### src/rtl/light_pkg.sv
// Shared lighting definitions: ramp state encoding, prescaler sizing and
// the common PWM code width used by pwm_gen and the brightness controller.
package light_pkg;

  localparam int PWM_VALUE_SIZE = 8;

  typedef enum logic [1:0] {
    IDLE = 2'd0,
    UP   = 2'd1,
    DOWN = 2'd2
  } ramp_state_t;

  function automatic int prescaler_width(
    input int unsigned mhz,
    input int unsigned us
  );
    int unsigned p;
    p = mhz * us;
    if (p <= 1) return 1;
    return $clog2(p);
  endfunction

endpackage

### src/rtl/ramp_tick_gen.sv
// Step-period prescaler: counts 0..PERIOD-1 while enabled, pulses tick_o
// on the last count, and returns to 0 when cleared or disabled.
module ramp_tick_gen #(
  parameter int PERIOD = 4,
  parameter int CNT_W  = 2
) (
  input  logic clk_i,
  input  logic rst_i,
  input  logic clr_i,
  input  logic en_i,
  output logic tick_o
);

  localparam logic [CNT_W-1:0] LAST = CNT_W'(PERIOD - 1);

  logic [CNT_W-1:0] r_cnt;
  logic             w_last;

  assign w_last = (r_cnt == LAST);
  assign tick_o = en_i & w_last;

  always_ff @(posedge clk_i) begin
    if (rst_i || clr_i || !en_i) begin
      r_cnt <= '0;
    end else if (w_last) begin
      r_cnt <= '0;
    end else begin
      r_cnt <= r_cnt + 1'b1;
    end
  end

endmodule

### src/rtl/brightness_ramp.sv
// Fades value_o toward target_i by STEP_SIZE once per step period,
// saturating on the target; snap_i loads the target directly.
module brightness_ramp
  import light_pkg::*;
#(
  parameter int CLOCK_FREQ_MHZ = 100,
  parameter int STEP_PERIOD_US = 1000,
  parameter int PWM_VALUE_SIZE = light_pkg::PWM_VALUE_SIZE,
  parameter int STEP_SIZE      = 1
) (
  input  logic                      clk_i,
  input  logic                      rst_i,
  input  logic [PWM_VALUE_SIZE-1:0] target_i,
  input  logic                      snap_i,
  output logic [PWM_VALUE_SIZE-1:0] value_o,
  output logic                      busy_o,
  output logic                      done_o
);

  localparam int P  = CLOCK_FREQ_MHZ * STEP_PERIOD_US;
  localparam int PW = prescaler_width(CLOCK_FREQ_MHZ, STEP_PERIOD_US);
  localparam int N  = PWM_VALUE_SIZE;

  localparam logic [N:0] STEP = (N+1)'(STEP_SIZE);

  ramp_state_t r_state;
  ramp_state_t w_state_nxt;
  logic [N-1:0] r_value;
  logic [N-1:0] w_value_nxt;
  logic         r_busy;
  logic         r_done;
  logic         w_done_nxt;
  logic         w_tick;
  logic         w_clr;
  logic         w_en;
  logic [N:0]   w_tgt;
  logic [N:0]   w_val;
  logic [N:0]   w_up_diff;
  logic [N:0]   w_dn_diff;

  assign w_tgt     = {1'b0, target_i};
  assign w_val     = {1'b0, r_value};
  assign w_up_diff = w_tgt - w_val;
  assign w_dn_diff = w_val - w_tgt;

  // Any state change (entry, reversal, landing) or snap restarts the period
  assign w_en  = (r_state != IDLE);
  assign w_clr = snap_i | (w_state_nxt != r_state);

  ramp_tick_gen #(
    .PERIOD (P),
    .CNT_W  (PW)
  ) u_tick (
    .clk_i  (clk_i),
    .rst_i  (rst_i),
    .clr_i  (w_clr),
    .en_i   (w_en),
    .tick_o (w_tick)
  );

  always_comb begin
    w_state_nxt = r_state;
    w_value_nxt = r_value;
    w_done_nxt  = 1'b0;
    if (snap_i) begin
      w_value_nxt = target_i;
      w_state_nxt = IDLE;
    end else begin
      unique case (r_state)
        IDLE: begin
          if (w_tgt > w_val)      w_state_nxt = UP;
          else if (w_tgt < w_val) w_state_nxt = DOWN;
        end
        UP: begin
          if (w_tgt < w_val) begin
            w_state_nxt = DOWN;
          end else if (w_tgt == w_val) begin
            w_state_nxt = IDLE;
            w_done_nxt  = 1'b1;
          end else if (w_tick) begin
            if (w_up_diff > STEP) begin
              w_value_nxt = N'(w_val + STEP);
            end else begin
              w_value_nxt = target_i;
              w_state_nxt = IDLE;
              w_done_nxt  = 1'b1;
            end
          end
        end
        DOWN: begin
          if (w_tgt > w_val) begin
            w_state_nxt = UP;
          end else if (w_tgt == w_val) begin
            w_state_nxt = IDLE;
            w_done_nxt  = 1'b1;
          end else if (w_tick) begin
            if (w_dn_diff > STEP) begin
              w_value_nxt = N'(w_val - STEP);
            end else begin
              w_value_nxt = target_i;
              w_state_nxt = IDLE;
              w_done_nxt  = 1'b1;
            end
          end
        end
        default: w_state_nxt = IDLE;
      endcase
    end
  end

  always_ff @(posedge clk_i) begin
    if (rst_i) begin
      r_state <= IDLE;
      r_value <= '0;
      r_busy  <= 1'b0;
      r_done  <= 1'b0;
    end else begin
      r_state <= w_state_nxt;
      r_value <= w_value_nxt;
      r_busy  <= (w_state_nxt != IDLE);
      r_done  <= w_done_nxt;
    end
  end

  assign value_o = r_value;
  assign busy_o  = r_busy;
  assign done_o  = r_done;

endmodule
### config.mk
export PLATFORM = asap7
export DESIGN_NAME = brightness_ramp
export DESIGN_NICKNAME = d
export VERILOG_FILES = /design/src/rtl/light_pkg.sv /design/src/rtl/ramp_tick_gen.sv /design/src/rtl/brightness_ramp.sv
export SDC_FILE = /design/constraint.sdc
export NUM_CORES = 1
export LEC_CHECK = 0
export ABC_AREA = 1
export BUFFER_PORTS_ARGS = -buffer_cell BUFx3_ASAP7_75t_R
export CAP_MARGIN = 15
export CORE_AREA = 1 1 18.4 10
export CORNER = BC
export DETAILED_ROUTE_END_ITERATION = 10
export DIE_AREA = 0 0 19.4 11
export GPL_TIMING_DRIVEN = 0
export SLEW_MARGIN = 40
export SYNTH_ARGS = -nofsm -noshare
export SYNTH_HDL_FRONTEND = slang
export SYNTH_SLANG_ARGS = --single-unit
export TNS_END_PERCENT = 50
### constraint.sdc
# times in ps, capacitances in fF
create_clock -name clk_i -period 280 [get_ports clk_i]
set_input_delay 14 -clock clk_i [delete_from_list [all_inputs] [get_ports clk_i]]
set_output_delay 14 -clock clk_i [all_outputs]
set_load 1 [all_outputs]
==> results of run 1 <==
[cells in the final DEF (no fill, tap or decap), types with 2 or more instances in the layout]
| cell | instances |
|---|---|
| INVx2 | 3 |
| NOR2x1 | 32 |
| OR2x2 | 3 |
| AND3x1 | 8 |
| BUFx6f | 13 |
| INVx3 | 2 |
| FAx1 | 2 |
| BUFx12f | 3 |
| AOI21x1 | 35 |
| BUFx4 | 5 |
| NAND3x1 | 8 |
| BUFx4f | 2 |
| AND2x2 | 13 |
| OAI21x1 | 25 |
| NOR2x2 | 5 |
| NOR3x1 | 9 |
| NOR3x2 | 10 |
| INVx1 | 47 |
| DFFHQNx1 | 29 |
| OAI22x1 | 2 |
| BUFx3 | 36 |
| NAND2x1 | 39 |
| NAND2x2 | 4 |
| AO21x1 | 26 |
| OR4x1 | 3 |
| XOR2x2 | 31 |
| BUFx2 | 11 |
| OA21x2 | 15 |
| XNOR2x2 | 10 |
[state kept, by name, summed over array words and instances, names as in the netlist]
name / count
busy_o: 1
u_tick.r_cnt: 17
done_o: 1
value_o: 8
r_state: 2
[per-stage QoR]
stage / utilization, % / setup slack [ps] / TNS, ps
2_1_floorplan: - / -12.2 / -121
3_3_place_gp: 33.1 / -38.7 / -725
3_5_place_dp: 33.1 / -41.2 / -790
4_1_cts: 35.5 / -5.19 / -56.9
5_1_grt: 35.6 / -17.8 / -318
6_report: 35.6 / -6.42 / -68.9
[synthesized netlist by cell type (8+ instances only)]
cell and instances:
XOR2x2 31, NAND2x1 41, DFFHQNx1 29, NOR3x2 10
OA21x2 15, AO21x1 27, BUFx2 9, AND3x1 8
AOI21x1 35, INVx1 50, NOR3x1 9, AND2x2 13
NOR2x1 33, XNOR2x2 10, NAND3x1 8, OAI21x1 25
[worst reg2reg max path: cells and delay by family (launching register included)]
| family | cells | stage delay (ps) |
|---|---|---|
| and+or+nand+nor | 7 | 98 |
| buffers and inverters | 2 | 41 |
| AOI/OAI and AO/OA | 3 | 37 |
| xor gates and xnor gates | 2 | 67 |
| DFF | 1 | 40 |
[layout make-up]
cell class	count	share of cell area, %
multi-input cells	287	62.8
plain buffers	20	4.63
well taps	66	3.50
flip-flops and latches	29	15.4
inverters	53	4.48
clock buffers	8	1.77
repair buffers	43	7.42
[path summary, 6_finish.rpt]
path,from,to,slack (ps)
setup / recovery,value_o[5]$_SDFFE_PP0P_,u_tick.r_cnt[13]$_SDFF_PP0_,-6
hold / removal,snap_i,r_state[0]$_SDFF_PP0_,3
setup reg to reg,value_o[5]$_SDFFE_PP0P_,u_tick.r_cnt[13]$_SDFF_PP0_,-6
hold reg to reg,u_tick.r_cnt[0]$_SDFF_PP0_,u_tick.r_cnt[0]$_SDFF_PP0_,52
[cell families (layout without fill, tap and decap cells)]
| group | count (synthesis) | after routing | synth area share, % |
|---|---|---|---|
| buf+inv | 73 | 124 | 9.62 |
| flops | 29 | 29 | 17.8 |
| xor+xnor | 42 | 42 | 14.2 |
| compound gates | 105 | 105 | 23.9 |
| fa+ha+maj | 2 | 2 | 0.861 |
| simple gates | 138 | 138 | 33.5 |
[routing by layer]
layer / part of all wire [%] / wire length, um
M5: 1.5 / 15
M2: 48 / 472
M3: 38 / 375
M7: 0 / 0
M6: 0 / 0
M4: 12 / 116
[what timing repair did]
item	4_1_cts	5_1_grt
hold buffers	6	0
setup endpoints to repair	26	26
pin swaps	15	3
gates resized for setup	14	1
cloned	2	0
hold endpoints to repair	6	0
setup buffers	17	2
[power by group through the flow]
stage               logic [mW]  registers, mW  clock network (mW)
finish                   0.269          0.164               0.142
global route             0.280          0.164               0.150
CTS                      0.266          0.164               0.145
detailed placement       0.248          0.170                   0
global placement         0.246          0.170                   0
floorplan                0.219          0.169                   0
==> impl_metrics.ini, run 1 <==
[floorplan]
start_util_pct = 30.7
die_h_um = 11
dieArea_um2 = 213
core_area_um2 = 154
io_pins = 21
rows = 33
die_x_um = 19.4

[clock_network]
insertion_delay_ps = 41
cts_made_buffers = 5
cts_tree = done
htree_levels = 2
clk_path_buf_depth = 2
cts_sinks = 29
clock-root-buffer = BUFx4
clk_pin_slew_ps = 16

[cells_and_area]
postLayoutCellArea_um2 = 55.1
fillCellCount = 709
final_layout_size_suffix_gt1_share_pct = 38.9
multi_input_area_um2 = 34.6
area_growth_pct = 16.1
area.sequential_um2 = 8.46
num_antenna_cells = 0
nets = 452
stdcell_count = 506

[critical_path]
critical_path_class = reg -> reg
reg2reg_depth = 14
slowest_delay_ps = 40
cp.required_ps = 319
crit_buf_inv = 2
path_cells = BUFx6f -> XNOR2x2 -> NOR2x2 -> AOI21x1 -> NAND2x1 -> XOR2x2 -> NOR2x2 -> NAND2x2 -> OAI21x1 -> OAI21x1 -> NAND3x1 -> NAND2x2 -> BUFx6f -> NOR3x2
cp_data_arrival_time_ps = 325
cpLargestDelayFamily = simple AND/OR/NAND/NOR gates
cp_max_fo = 9
start_kind = register
crit_cells = 14
cp_slowest_cell = DFFHQNx1
worstSetupEndpointType = register

[power]
p_leak_nw = 36.9
power.density_mw_per_mm2 = 10500
swShare_pct = 36.4
p_sw_mw = 0.209
p_comb_share_pct = 46.7
clockPowerShare_pct = 24.7
total_power_mw = 0.576
p_int_mw = 0.366
p_seq_share_pct = 28.6
ir_drop_mv = 2.13

[synth]
yosysTopAreaCellShare_pct = 17.8
synth_fp_nets = 402
synthesis.area_um2 = 47.4
ys_top_cells_by_area = DFFHQNx1 18%, XOR2x2 10%, AOI21x1 8.6%, NAND2x1 7.6%, NOR3x2 6.1%
synth.yosys.warnings = 1
async_flop_share_pct = 0
synth.avg_cell_area_um2 = 0.122
synth_cell_types = 34
ys_seq_area_share_pct = 17.8
yosysTopAreaCell = DFFHQNx1
synth_cells = 389
ys.flop_type = DFFHQNx1
ys_seq_elements = 29

[timing]
clock.fmax_mhz = 3490
setup_ws_ps = -6.42
report.final.slew_viol_count = 0
worstMarginPinSlew_ps = 74.0
final-setup-viol-count = 18
period_share_pct = 102
hold_viol_final = 0
grt_setup_unrepaired = yes
finalCriticalPeriod_ps = 286
whs_ps = 2.81
relSlewSlack_pct = 76.9
skew_ps = 2.76

[routing]
wire_per_inst_um = 1.94
drtAntennaViolNets = 0
wl_um = 980
drc_errors = 0
vias = 3380
routed_via_density = 6.68
drt-pass1-iter-count = 3
drt_iter0_drc = 95

[placement]
dp_cells = 471
numPortBuffers = 16
gp_congestion = 0.583
place_area_um2 = 51.1
dp.final_hpwl_um = 784

[global_route]
grt_busiest_layer = M2
gr-usage-m4_pct = 2.71
grt_usage_pct = 5.78
use_m3_pct = 8.86
overflow = 0
grt_pass1_vias = 3091
grt_first_pass_wirelength_um = 1560
grt_max_degree = 11
grtUsagem2_pct = 15.7

[outcome]
status = finished with violations
violations = setup timing

[flow_run]
maxCapViolCount = 0

[min_path]
worstHoldPathType = in -> reg
holdPathStages = 3
Note: power is estimated with default switching activity, not from simulation.
==> run 2, diff against run 1 <==
clock period = 290 ps   (was 280 ps; I/O delays follow)
==> run 2 against run 1 <==
Compared with the run above:
- count of clock-buffer cells in the layout unchanged
- critical path type unchanged
- die area unchanged
- total power decreased by 2.2%
- sequential power decreased by 3%
- the run still ends with setup timing unresolved
- sequential cell count unchanged
- clock power decreased by 3%
- register-to-register slack improved by 6 ps
- global-route usage decreased by 0.058 points
- worst hold slack improved by 0.89 ps
- utilization increased by 0.98 points
- setup slack improved by 5.5 ps
- largest power group unchanged
==> impl_metrics.ini, run 2 (same netlist as run 1, synthesis figures left out) <==
[power]
p_leak_nw = 38.5
power.density_mw_per_mm2 = 9950
ir_drop_mv = 2.40

[global_route]
grt_busiest_layer = M2
grt_first_pass_wirelength_um = 1540
gr-usage-m4_pct = 2.65
grtUsagem2_pct = 15.7
grt_max_degree = 11
use_m3_pct = 8.62
grt_pass1_vias = 3049
grt_usage_pct = 5.72
overflow = 0

[placement]
dp.final_hpwl_um = 784
gp_congestion = 0.583
dp_cells = 471
numPortBuffers = 16
post-place-ws_ps = -31.2

[routing]
routed_via_density = 6.66
vias = 3481
drtAntennaViolNets = 0
wl_um = 1000
drt_iter0_drc = 95
wire_per_inst_um = 1.92
drc_errors = 0
drt-pass1-iter-count = 3

[critical_path]
cp_max_fo = 6
cp.required_ps = 322
cp_data_arrival_time_ps = 323
slowest_delay_ps = 40
path_cells = BUFx6f -> XNOR2x2 -> NOR2x2 -> BUFx3 -> NAND3x1 -> NAND2x1 -> XOR2x2 -> NOR2x1 -> NAND3x1 -> OAI21x1 -> NOR3x1 -> OAI21x1 -> BUFx6f -> BUFx4f -> NOR3x1
r2r-start = value_o[5]$_SDFFE_PP0P_
ff2ff_setup_slack_ps = -0.9
reg2reg_depth = 15
start_kind = register
critical_path_class = reg -> reg
worstSetupEndpointType = register
cp_slowest_cell = DFFHQNx1
r2r-end = u_tick.r_cnt[0]$_SDFF_PP0_

[timing]
setup_tns_ps = -1.28
clock.fmax_mhz = 3440
finalCriticalPeriod_ps = 291
grt_setup_unrepaired = yes
worstMarginPinSlew_ps = 74.1
final-setup-viol-count = 4
relSlewSlack_pct = 76.8
hold_viol_final = 0
period_share_pct = 100
skew_ps = 2.82
setup_ws_ps = -0.892
report.final.slew_viol_count = 0

[cells_and_area]
nets = 469
final_cell_mix = 51 x BUFx3, 47 x INVx1, 40 x NAND2x1, 35 x AOI21x1
largest_reg_flops = 17
num_antenna_cells = 0
area_growth_pct = 19.3
final_layout_size_suffix_gt1_share_pct = 41.1
final_common_cell = BUFx3
top_register = u_tick.r_cnt
stdcell_count = 523

[min_path]
worstHoldEndpoint = r_state[0]$_SDFF_PP0_
holdPathStages = 3
worstHoldPathType = in -> reg
hp-start = snap_i

[clock_network]
clock-root-buffer = BUFx4
cts_tree = done
clk_path_buf_depth = 2
cts_made_buffers = 5
insertion_delay_ps = 41
htree_levels = 2
clk_pin_slew_ps = 16
cts_sinks = 29

[floorplan]
core_area_um2 = 154
io_pins = 21
die_h_um = 11
die_x_um = 19.4
dieArea_um2 = 213
rows = 33
start_util_pct = 30.7

[flow_run]
maxCapViolCount = 0

[outcome]
status = finished with violations
violations = setup timing
## run 2: what timing repair did
item / 4_1_cts / 5_1_grt
pin swaps: 14 / 29
hold buffers: 6 / 0
resized for setup: 12 / 9
hold endpoints to repair: 6 / 0
setup endpoints to repair: 26 / 25
gates cloned: 2 / 1
setup buffers: 12 / 24
## run 2: final cells by class
| class | count | area [um2] |
|---|---|---|
| Clock buffer | 8 | 0.977 |
| Fill cell | 715 | 97.9 |
| Tap cell | 66 | 1.92 |
| Timing Repair Buffer | 60 | 5.60 |
| Multi-Input combinational cell | 288 | 34.8 |
| Buffer | 19 | 2.35 |
| Inverter | 53 | 2.46 |
| Sequential cell | 29 | 8.46 |
## run 2: worst max path at each step
stage,start,end,slack [ps],depth (start not counted)
floorplan,value_o[1]$_SDFFE_PP0P_,u_tick.r_cnt[11]$_SDFF_PP0_,-2,14
detailed placement,value_o[0]$_SDFFE_PP0P_,u_tick.r_cnt[15]$_SDFF_PP0_,-31,16
finish,value_o[5]$_SDFFE_PP0P_,u_tick.r_cnt[0]$_SDFF_PP0_,-0.9,15
CTS,value_o[0]$_SDFFE_PP0P_,u_tick.r_cnt[10]$_SDFF_PP0_,-0.3,17
global route,value_o[5]$_SDFFE_PP0P_,u_tick.r_cnt[11]$_SDFF_PP0_,-10,15
global placement,value_o[0]$_SDFFE_PP0P_,u_tick.r_cnt[11]$_SDFF_PP0_,-29,16
## run 2: worst max-delay path, delay by kind of cell, from the launching register on
| family | cells | cell delay [ps] |
|---|---|---|
| buffers and inverters | 4 | 68 |
| DFF | 1 | 40 |
| AOI/OAI and AO/OA | 2 | 22 |
| xor gates and xnor gates | 2 | 58 |
| and+or+nand+nor | 7 | 86 |
## run 2: power breakdown
group / leakage, nW / switching, mW / internal (mW)
clock: 0.783 / 0.0570 / 0.0808
combinational: 32.9 / 0.145 / 0.122
sequential: 4.74 / 0.00306 / 0.156
total: 38.5 / 0.205 / 0.359
## run 2: per-stage QoR
stage | power [mW] | utilization, % | cell area [um2] | hold WS, ps
2_1_floorplan | 0.375 | - | 47.7 | 10.6
3_5_place_dp | 0.403 | 33.1 | 51.1 | 25.5
3_3_place_gp | 0.401 | 33.1 | 51.1 | 25.3
5_1_grt | 0.581 | 36.6 | 56.6 | 2.62
4_1_cts | 0.554 | 35.1 | 54.3 | 1.91
6_report | 0.563 | 36.6 | 56.6 | 3.70
## run 2: metal layers
layer | wire length [um] | up-vias
M6 | 0 | 0
M1 | - | 1372
M3 | 378 | 209
M5 | 16 | 4
M4 | 122 | 22
M2 | 485 | 1874
M7 | 0 | -
